### src/rtl/bcd_timer_pkg.sv
// Shared types and helpers for the BCD countdown timer.
// Optional feature macro used by the top level: BCD_DOWN_AUTORELOAD_EN.
package bcd_timer_pkg;

   typedef logic [3:0] bcd_digit_t;

   typedef enum logic [1:0] {
      IDLE = 2'd0,
      RUN  = 2'd1,
      HOLD = 2'd2
   } state_t;

   localparam bcd_digit_t BCD_MAX = 4'd9;

   function automatic logic is_bcd(input bcd_digit_t d);
      return (d <= BCD_MAX);
   endfunction

endpackage

### src/rtl/bcd_down_digit.sv
// One BCD digit built from T flip-flops with down-count toggle equations.
// borrow_out fires when this digit is stepped while at 0, so the next digit steps too.
module bcd_down_digit
   import bcd_timer_pkg::*;
(
   input  logic       clk,
   input  logic       rst,
   input  logic       en,
   input  logic       load,
   input  bcd_digit_t d,
   output bcd_digit_t q,
   output logic       borrow_out
);

   bcd_digit_t r_q;
   logic [3:0] w_t;

   // Toggle masks: 0 -> 9 wraps, every other value steps down by one.
   always_comb begin
      w_t[0] = 1'b1;
      w_t[1] = ~r_q[0] & (r_q[1] | r_q[2] | r_q[3]);
      w_t[2] = ~r_q[0] & ~r_q[1] & (r_q[2] | r_q[3]);
      w_t[3] = ~r_q[0] & ~r_q[1] & ~r_q[2];
   end

   always_ff @(posedge clk or posedge rst) begin
      if (rst) begin
         r_q <= 4'd0;
      end else if (load) begin
         r_q <= d;
      end else if (en) begin
         r_q <= r_q ^ w_t;
      end
   end

   assign q          = r_q;
   assign borrow_out = en & (r_q == 4'd0);

endmodule

### src/rtl/bcd_downcount_timer.sv
// Loadable multi-digit BCD countdown timer with load/start/pause control and done pulse.
// Define BCD_DOWN_AUTORELOAD_EN to restart from the last accepted load value at terminal count.
module bcd_downcount_timer
   import bcd_timer_pkg::*;
#(
   parameter int DIGITS = 2
) (
   input  logic                  clk,
   input  logic                  rst,
   input  logic                  load,
   input  logic [4*DIGITS-1:0]   load_val,
   input  logic                  start,
   input  logic                  pause,
   output logic [4*DIGITS-1:0]   Q,
   output logic                  busy,
   output logic                  zero,
   output logic                  done,
   output logic                  load_err
);

   localparam int W = 4 * DIGITS;

   state_t         r_state;
   state_t         w_state_next;
   logic           r_done;
   logic           r_load_err;
   logic           w_done_next;
   logic           w_load_err_next;
   logic [DIGITS-1:0] w_digit_ok;
   logic [DIGITS-1:0] w_en;
   logic [DIGITS-1:0] w_borrow;
   logic [W-1:0]   w_q;
   logic [W-1:0]   w_digit_d;
   logic           w_load_ok;
   logic           w_load_accept;
   logic           w_run_en;
   logic           w_is_one;
   logic           w_reload_now;
   logic           w_digit_load;

   generate
      for (genvar gi = 0; gi < DIGITS; gi++) begin : g_digit
         assign w_digit_ok[gi] = is_bcd(load_val[4*gi +: 4]);

         if (gi == 0) begin : g_lsd
            assign w_en[gi] = w_run_en;
         end else begin : g_chain
            assign w_en[gi] = w_borrow[gi-1];
         end

         bcd_down_digit u_digit (
            .clk        (clk),
            .rst        (rst),
            .en         (w_en[gi]),
            .load       (w_digit_load),
            .d          (w_digit_d[4*gi +: 4]),
            .q          (w_q[4*gi +: 4]),
            .borrow_out (w_borrow[gi])
         );
      end
   endgenerate

   assign w_load_ok     = &w_digit_ok;
   assign w_load_accept = load & w_load_ok;
   assign w_run_en      = (r_state == RUN) & ~pause & ~load;
   assign w_is_one      = (w_q == W'(1));

`ifdef BCD_DOWN_AUTORELOAD_EN
   logic [W-1:0] r_reload;

   always_ff @(posedge clk or posedge rst) begin
      if (rst) begin
         r_reload <= '0;
      end else if (w_load_accept) begin
         r_reload <= load_val;
      end
   end

   assign w_reload_now = w_run_en & w_is_one & (r_reload != '0);
   assign w_digit_d    = w_load_accept ? load_val : r_reload;
`else
   assign w_reload_now = 1'b0;
   assign w_digit_d    = load_val;
`endif

   assign w_digit_load = w_load_accept | w_reload_now;

   always_comb begin
      w_state_next    = r_state;
      w_done_next     = 1'b0;
      w_load_err_next = 1'b0;
      if (load) begin
         if (w_load_ok) begin
            w_state_next = IDLE;
         end else begin
            w_load_err_next = 1'b1;
         end
      end else if (pause) begin
         if (r_state == RUN) begin
            w_state_next = HOLD;
         end
      end else begin
         case (r_state)
            IDLE: if (start && (w_q != '0)) w_state_next = RUN;
            RUN: begin
               if (w_is_one) begin
                  w_done_next = 1'b1;
                  if (!w_reload_now) w_state_next = IDLE;
               end else if (w_borrow[DIGITS-1]) begin
                  // Unreachable with validated loads; stops a corrupted count from wrapping forever.
                  w_state_next = IDLE;
               end
            end
            HOLD: if (start) w_state_next = RUN;
            default: w_state_next = IDLE;
         endcase
      end
   end

   always_ff @(posedge clk or posedge rst) begin
      if (rst) begin
         r_state    <= IDLE;
         r_done     <= 1'b0;
         r_load_err <= 1'b0;
      end else begin
         r_state    <= w_state_next;
         r_done     <= w_done_next;
         r_load_err <= w_load_err_next;
      end
   end

   assign Q        = w_q;
   assign busy     = (r_state == RUN) | (r_state == HOLD);
   assign zero     = (w_q == '0);
   assign done     = r_done;
   assign load_err = r_load_err;

endmodule

### config.mk
export PLATFORM = ihp-sg13g2
export DESIGN_NAME = bcd_downcount_timer
export DESIGN_NICKNAME = d
export VERILOG_FILES = /design/src/rtl/bcd_timer_pkg.sv /design/src/rtl/bcd_down_digit.sv /design/src/rtl/bcd_downcount_timer.sv
export SDC_FILE = /design/constraint.sdc
export NUM_CORES = 1
export LEC_CHECK = 0
export BUFFER_PORTS_ARGS = -buffer_cell sg13g2_buf_1
export CAP_MARGIN = 10
export CORE_AREA = 25 25 88 91
export CTS_CLUSTER_DIAMETER = 150
export DETAILED_ROUTE_END_ITERATION = 16
export DIE_AREA = 0 0 113 116
export MAX_ROUTING_LAYER = Metal4
export PLACE_DENSITY = 0.65
export RECOVER_POWER = 100
export SYNTH_ARGS = -nofsm -noshare
export SYNTH_HDL_FRONTEND = slang
export SYNTH_SLANG_ARGS = --single-unit
### constraint.sdc
create_clock -name clk -period 1.3 [get_ports clk]
set_input_delay 0.26 -clock clk [delete_from_list [all_inputs] [get_ports clk]]
set_output_delay 0.26 -clock clk [all_outputs]
set_load 0.02 [all_outputs]
==> flow_summary.yaml, run 1 <==
status:
  status: "completed"
floorplanning:
  rows: 17
  die-area_sq_um: 13100
  die_y_microns: 116
  fp.coreArea_sq_um: 4010
  start_util_pct: 31.9
  tapCellCount: 0
  fp.dieW_microns: 113
  pin_count: 25
timing:
  rsz0062_at_grt: "false"
  period_needed_ns: 1.16
  drv_fanout: 0
  period_share_pct: 89.0
  slew_violations: 0
  setup_viol: 0
  fmax_mhz: 864
  finClkSkew_ns: 0.000997
  tightestPinTransition_ns: 0.308
  hold_viol_final: 0
  fin_ws_ns: 0.143
  maxSlewHeadroom_pct: 87.7
  setup-tns-final_ns: 0
placed_design:
  dp_hpwl_mm: 2.39
  dp_slack_ns: 0.0563
  place_area_sq_um: 1460
  numPortBuffers: 24
  gp_congestion: 0.587
cells_and_area:
  area_growth_pct: 17.0
  multiInputGateArea_sq_um: 633
  nets: 130
  final_area_sq_um: 1500
  diodes: 0
  drive_above_1_share_pct: 6.09
  final_cell_mix: "buf_1 (27), dfrbpq_1 (12), o21ai_1 (11), nor2_1 (11), inv_1 (8)"
  seqCellArea_sq_um: 588
  nFillCells: 280
  layout_commonest_cell: "buf_1"
route:
  first_pass_iters: 4
  drt-total-wl_mm: 2.90
  wl_per_cell_microns: 25.2
  ant_nets: 0
  via_per_inst: 5.92
  vias: 681
  dr.first_iter.drc_count: 52
  drcViolationCount: 0
clock_network:
  clk_latency_ns: 0.17
  post-cts-setup-buffers: 0
  cts_buffers: 3
  clock_sinks: 12
  clockBufferDepth: 2
  htree_levels: 1
  hold_buffers: 0
  cts-root-buf: "buf_2"
  tritoncts: "built"
  clk_pin_slew_ns: 0.07
global_route:
  grt_pass1_vias: 680
  grt_max_degree: 9
  gr-total-overflow: 0
  grt_usage_pct: 4.55
  antenna_found_initial: 0
  grt_pass1_wl_mm: 4.72
power_and_ir_drop:
  power_density_nw_per_um2: 614
  irDropWorstVdd_mv: 2.75
  p_leak_nw: 158
  sw_frac_of_total_pct: 25.5
  pwr-share-comb_pct: 20.3
  p_seq_share_pct: 66.8
  power.internal_uw: 685
  clkPwrFrac_pct: 13.0
  p_switching_uw: 234
  p_total_uw: 920
run:
  max-cap-violations: 0
yosys:
  synth_area_sq_um: 1280
  ys_seq_area_share_pct: 46.0
  synthMuxAreaShare_pct: 0
  synth_comb_area_leader: "simple AND/OR/NAND/NOR gates"
  avgSynthCellArea_sq_um: 14.9
  yosys_warnings: 1
  synth.distinct_cells: 25
  synthCells: 86
  synthXorXnorAreaFrac_pct: 4.54
  synthSimpleGateAreaFrac_pct: 28.9
  syn-num-nets: 99
  synth_compound_area_share_pct: 15.5
  synth-main-ff-cell: "dfrbpq_1"
  synth_seq_cells: 12
critical_path:
  cp-start-kind: "flop"
  cp.required_ns: 1.04
  end_kind: "output pin"
  crit_arrival_ns: 0.90
  reg2reg_depth: 5
  cp_max_fo: 7
  critical_path_class: "flop to output pin"
min_path:
  whs_path_depth: 3
  hold_class: "input pin to flop"
[power by group through the flow]
stage          Clock, mW  Sequential, mW  Combinational [mW]
2_1_floorplan          0           0.637              0.0975
3_3_place_gp           0           0.619               0.187
3_5_place_dp           0           0.620               0.190
4_1_cts            0.124           0.611               0.191
5_1_grt            0.142           0.622               0.212
6_report           0.119           0.614               0.186
[registers in the layout, indices dropped and copies added (netlist names)]
name	flops
g_digit.u_digit.q	8
r_state	2
done	1
load_err	1
[per-layer routing]
layer	vias to the layer above	global-route usage, %	routed length, microns
Metal1	366	-	-
Metal2	288	9.81	1810
Metal3	27	3.98	993
Metal4	0	0	97
Metal5	-	-	0
[Yosys cell counts, drive strengths merged (2+ instances only)]
cell    number  area share [%]
nor3         2             1.4
nand3        4             2.8
dfrbpq      12              46
nand2        7             4.0
a221oi       3             3.4
nor2        11             6.5
buf          2             1.7
o21ai       11             7.8
xnor2        3             3.4
nor4         4             4.3
a21oi        6             4.3
nand2b       4             3.3
nor2b        2             1.4
inv          8             3.4
[worst paths after layout]
kind	from	slack (ns)	end
worst max-delay path	g_digit[0].u_digit.q[0]	0.14	zero
worst min-delay path	load_val[0]	0.24	g_digit[0].u_digit.q[0]
worst max register to register	r_state[0]	0.16	r_state[0]
worst min register to register	r_state[1]	0.34	r_state[1]
max in group asynchronous	rst	0.63	r_state[0]
min in group asynchronous	rst	0.38	g_digit[1].u_digit.q[0]
[kinds of logic after synthesis]
kind of cell           Yosys count
AND/OR/NAND/NOR                 40
flip-flops                      12
XOR/XNOR                         4
AO/OA/AOI/OAI                   20
buffers and inverters           10
[critical path, stage by stage (launching register included)]
cell,delay (ns)
dfrbpq_1,0.26
nor4_1,0.18
nand2_1,0.11
inv_1,0.06
buf_1,0.13
[repair_timing]
action	4_1_cts	5_1_grt
resized for setup	0	1
hold endpoints to repair	0	0
setup endpoints to repair	0	3
[final cells by class]
| class | instances | area share [%] |
|---|---|---|
| multi-input cells | 64 | 42.3 |
| flip-flops and latches | 12 | 39.3 |
| repair buffers | 28 | 13.7 |
| inverters | 8 | 2.91 |
| clock buffers | 3 | 1.82 |
[metrics by stage]
step	hold slack [ns]	cells	utilization (%)
4_1_cts	0.238	115	37.2
2_1_floorplan	0.288	86	-
5_1_grt	0.241	115	37.3
3_5_place_dp	0.328	112	36.5
6_report	0.239	115	37.3
3_3_place_gp	0.312	112	36.5
(Power assumes the default switching activity.)
==> inputs of run 2 (changes only) <==
--- a/config.mk
+++ b/config.mk
@@ -12,7 +12,7 @@
 export DETAILED_ROUTE_END_ITERATION = 16
 export DIE_AREA = 0 0 113 116
 export MAX_ROUTING_LAYER = Metal4
-export PLACE_DENSITY = 0.65
+export PLACE_DENSITY_LB_ADDON = 0.2
 export RECOVER_POWER = 100
 export SYNTH_ARGS = -nofsm -noshare
 export SYNTH_HDL_FRONTEND = slang
==> flow_summary.yaml, run 2 (synthesis gave the netlist of run 1 again) <==
route:
  wl_per_cell_microns: 23.9
  dr.first_iter.drc_count: 45
  vias: 669
  drcViolationCount: 0
  via_per_inst: 5.77
  drt-total-wl_mm: 2.78
  first_pass_iters: 3
  ant_nets: 0
timing:
  period_needed_ns: 1.16
  slew_violations: 0
  maxSlewHeadroom_pct: 89.9
  setup_viol: 0
  hold_viol_final: 0
  period_share_pct: 89.2
  setup-tns-final_ns: 0
  rsz0062_at_grt: "false"
  drv_fanout: 0
  tightestPinTransition_ns: 0.254
  finClkSkew_ns: 0.00855
  fmax_mhz: 863
global_route:
  grt_pass1_vias: 723
  gr-total-overflow: 0
  grt_pass1_wl_mm: 4.33
  grt_usage_pct: 4.18
  grt_max_degree: 8
  antenna_found_initial: 0
placed_design:
  gp_congestion: 0.621
  numPortBuffers: 24
  dp_hpwl_mm: 2.33
critical_path:
  critical_path_class: "flop to output pin"
  worst-path-buf-inv: 2
  critPathMaxStageDelay_ns: 0.24
  slowest_stage: "dfrbpq_1"
  r2r-start: "g_digit[0].u_digit.q[3]"
  reg2reg_to: "g_digit[1].u_digit.q[1]"
  crit_arrival_ns: 0.90
  cp-start-kind: "flop"
  reg2reg_slack_ns: 0.20
  end_kind: "output pin"
  crit_start: "g_digit[1].u_digit.q[1]"
  cp_cell_sequence: "nor4_2, nand2_1, inv_1, buf_1"
  reg2reg_depth: 5
  cp_max_fo: 5
  cp_num_cells: 4
  cp.required_ns: 1.04
  crit_path_end: "zero"
  path_delay_family: "simple AND/OR/NAND/NOR gates"
floorplanning:
  fp.dieW_microns: 113
  pin_count: 25
  die-area_sq_um: 13100
  die_y_microns: 116
  tapCellCount: 0
  start_util_pct: 31.9
  rows: 17
  fp.coreArea_sq_um: 4010
clock_network:
  htree_levels: 1
  clk_pin_slew_ns: 0.07
  clock_sinks: 12
  clockBufferDepth: 2
  clk_latency_ns: 0.17
  cts-root-buf: "buf_2"
  post_cts_resize_count: 0
  post-cts-setup-buffers: 0
  hold_buffers: 0
  cts_buffers: 3
  tritoncts: "built"
power_and_ir_drop:
  power_density_nw_per_um2: 608
  p_total_uw: 914
  p_leak_nw: 160
  irDropWorstVdd_mv: 8.58
cells_and_area:
  final_cell_mix: "buf_1 (29), dfrbpq_1 (12), o21ai_1 (11), nor2_1 (11), inv_1 (8)"
  drive_above_1_share_pct: 5.17
  largest_reg_flops: 8
  nets: 131
  area_growth_pct: 17.4
  layout_commonest_cell: "buf_1"
  diodes: 0
run:
  max-cap-violations: 0
status:
  status: "completed"
min_path:
  hold_class: "input pin to flop"
[run 2: cell count changes in the layout (fill, tap and decap cells not counted), sizes merged]
| cell | before | now |
|---|---|---|
| buf | 31 | 32 |
[run 2: how the worst min path moves through the flow]
stage / slack, ns / cells past startpoint / endpoint / start
6_report: 0.24 / 3 / g_digit[1].u_digit.q[0] / load_val[4]
5_1_grt: 0.22 / 3 / g_digit[1].u_digit.q[0] / load_val[4]
2_1_floorplan: 0.29 / 2 / r_state[1] / r_state[1]
3_5_place_dp: 0.32 / 2 / r_state[1] / r_state[1]
3_3_place_gp: 0.31 / 2 / r_state[1] / r_state[1]
4_1_cts: 0.23 / 3 / g_digit[1].u_digit.q[0] / load_val[4]
[run 2: where the power goes]
group	switching, mW	internal (mW)	total (mW)
clock	0.0704	0.0462	0.117
combinational	0.109	0.0761	0.185
sequential	0.0492	0.563	0.612
[run 2: area by class of cell]
class	instances	area [sq um]
fillers	274	2510
multi-input cells	64	633
flip-flops and latches	12	588
repair buffers	29	210
inverters	8	43.5
clock buffers	3	27.2
[run 2: routing by layer]
metal / wire length [microns] / up-vias / GRT usage [%]
Metal1: - / 365 / -
Metal2: 1420 / 300 / 6.89
Metal3: 1330 / 4 / 5.35
Metal4: 26 / 0 / 0
Metal5: 0 / - / -
[run 2: stage by stage]
step	utilization [%]	instances	hold WS [ns]	setup WS [ns]	instance area, sq um
final	37.5	116	0.238	0.141	1500
after global routing	37.5	116	0.223	0.0355	1500
after CTS	37.3	116	0.230	0.0529	1500
after detailed placement	36.7	113	0.319	0.106	1470
after global placement	36.7	113	0.307	0.150	1470
after floorplan	-	86	0.288	0.190	1280
[run 2: worst reg2reg max path, stage by stage, from the launching register on]
cell and delay [ns]:
dfrbpq_1 0.23, or3_1 0.19, nor4_2 0.22, buf_1 0.16, a221oi_1 0.10, a21oi_1 0.08
==> inputs of run 3 (changes only) <==
--- a/config.mk
+++ b/config.mk
@@ -5,12 +5,12 @@
 export SDC_FILE = /design/constraint.sdc
 export NUM_CORES = 1
 export LEC_CHECK = 0
-export BUFFER_PORTS_ARGS = -buffer_cell sg13g2_buf_1
 export CAP_MARGIN = 10
 export CORE_AREA = 25 25 88 91
 export CTS_CLUSTER_DIAMETER = 150
 export DETAILED_ROUTE_END_ITERATION = 16
 export DIE_AREA = 0 0 113 116
+export DONT_BUFFER_PORTS = 1
 export MAX_ROUTING_LAYER = Metal4
 export PLACE_DENSITY_LB_ADDON = 0.2
 export RECOVER_POWER = 100
==> flow_summary.yaml, run 3 (synthesis gave the netlist of run 1 again) <==
status:
  status: "completed"
route:
  via_per_inst: 6.23
  first_pass_iters: 4
  dr.first_iter.drc_count: 29
  drcViolationCount: 0
  ant_nets: 0
  vias: 623
  drt-total-wl_mm: 2.75
  wl_per_cell_microns: 27.5
global_route:
  grt_max_degree: 8
  antenna_found_initial: 0
  gr-total-overflow: 0
  grt_pass1_vias: 667
  grt_usage_pct: 4.18
  grt_pass1_wl_mm: 4.30
cells_and_area:
  drive_above_1_share_pct: 5.00
  diodes: 0
  area_growth_pct: 7.23
  stdcell_count: 100
  nets: 115
  layout_commonest_cell: "buf_1"
  largest_reg_flops: 8
  final_cell_mix: "buf_1 (13), dfrbpq_1 (12), o21ai_1 (11), nor2_1 (11)"
critical_path:
  crit_arrival_ns: 0.92
  cp.required_ns: 1.04
  critical_path_class: "flop to output pin"
  cp-start-kind: "flop"
  cp_max_fo: 4
  end_kind: "output pin"
timing:
  hold_viol_final: 0
  setup_viol: 0
  period_needed_ns: 1.18
  slew_violations: 0
  fmax_mhz: 847
  tightestPinTransition_ns: 0.272
  drv_fanout: 0
  finClkSkew_ns: 0.000332
  period_share_pct: 90.8
  fin_ws_ns: 0.120
  maxSlewHeadroom_pct: 89.1
placed_design:
  dp.cells: 96
  numPortBuffers: 0
  dp_hpwl_mm: 2.33
  gp_congestion: 0.630
  dp_slack_ns: 0.175
floorplanning:
  die-area_sq_um: 13100
  fp.coreArea_sq_um: 4010
  die_y_microns: 116
  rows: 17
  pin_count: 25
  fp.dieW_microns: 113
  tapCellCount: 0
  start_util_pct: 31.9
clock_network:
  clk_pin_slew_ns: 0.07
  tritoncts: "built"
  cts-root-buf: "buf_2"
  hold_buffers: 0
  clk_latency_ns: 0.16
  clock_sinks: 12
  htree_levels: 1
  clockBufferDepth: 2
  cts_buffers: 3
min_path:
  hold_class: "input pin to flop"
power_and_ir_drop:
  power_density_nw_per_um2: 654
  p_leak_nw: 169
  irDropWorstVdd_mv: 2.71
run:
  max-cap-violations: 0
==> run 3: cell types whose count changed in the layout (fill, tap and decap cells not counted) <==
cell | previous run | this run
buf_1 | 29 | 13
inv_1 | 8 | 7
inv_2 | 0 | 1
nand2b_1 | 3 | 4
nand2b_2 | 1 | 0
nor4_1 | 2 | 3
nor4_2 | 2 | 1
==> run 3: final timing paths <==
| kind | startpoint | endpoint | slack, ns | depth (start not counted) |
|---|---|---|---|---|
| worst max-delay path | g_digit[0].u_digit.q[1] | zero | 0.12 | 4 |
| worst min-delay path | load_val[0] | g_digit[0].u_digit.q[0] | 0.18 | 2 |
| worst max register to register | r_state[0] | r_state[0] | 0.12 | 5 |
| worst min register to register | r_state[1] | r_state[1] | 0.33 | 2 |
| max in group asynchronous | rst | g_digit[1].u_digit.q[2] | 0.69 | 2 |
| min in group asynchronous | rst | g_digit[0].u_digit.q[2] | 0.37 | 1 |
==> run 3: stage by stage <==
step	power (mW)	TNS (ns)	util, %	cell area (sq um)	hold slack (ns)
finish	0.897	0	34.2	1370	0.183
global route	0.947	-0.00479	34.2	1370	0.168
CTS	0.912	0	34.2	1370	0.173
detailed placement	0.794	0	33.5	1340	0.315
global placement	0.796	0	33.5	1340	0.319
floorplan	0.734	0	-	1280	0.288
==> run 3: what timing repair did <==
action,CTS,global route
resized for setup,0,1
setup buffers,0,1
endpoints found under the setup margin,0,1
==> run 3: power by group <==
group	internal [mW]	switching, mW
Combinational	0.0653	0.124
Sequential	0.562	0.0267
Clock	0.0462	0.0719
Total	0.674	0.223
==> run 3: critical path, stage by stage (launching register included) <==
cell	delay [ns]
dfrbpq_1	0.20
buf_1	0.15
nor4_1	0.19
nand2_1	0.13
inv_2	0.09
==> run 3: area by class of cell <==
class	count	area, sq um
clock buffer	3	27.2
fill	265	2640
sequential	12	588
timing repair buffer	13	94.3
inverter	8	45.4
multi-input combinational	64	617
==> run 3: per-layer routing <==
metal	routed length [microns]	GRT usage (%)	vias up
Metal5	0	-	-
Metal4	3	0	0
Metal3	1410	5.63	2
Metal2	1340	6.54	282
Metal1	-	-	339
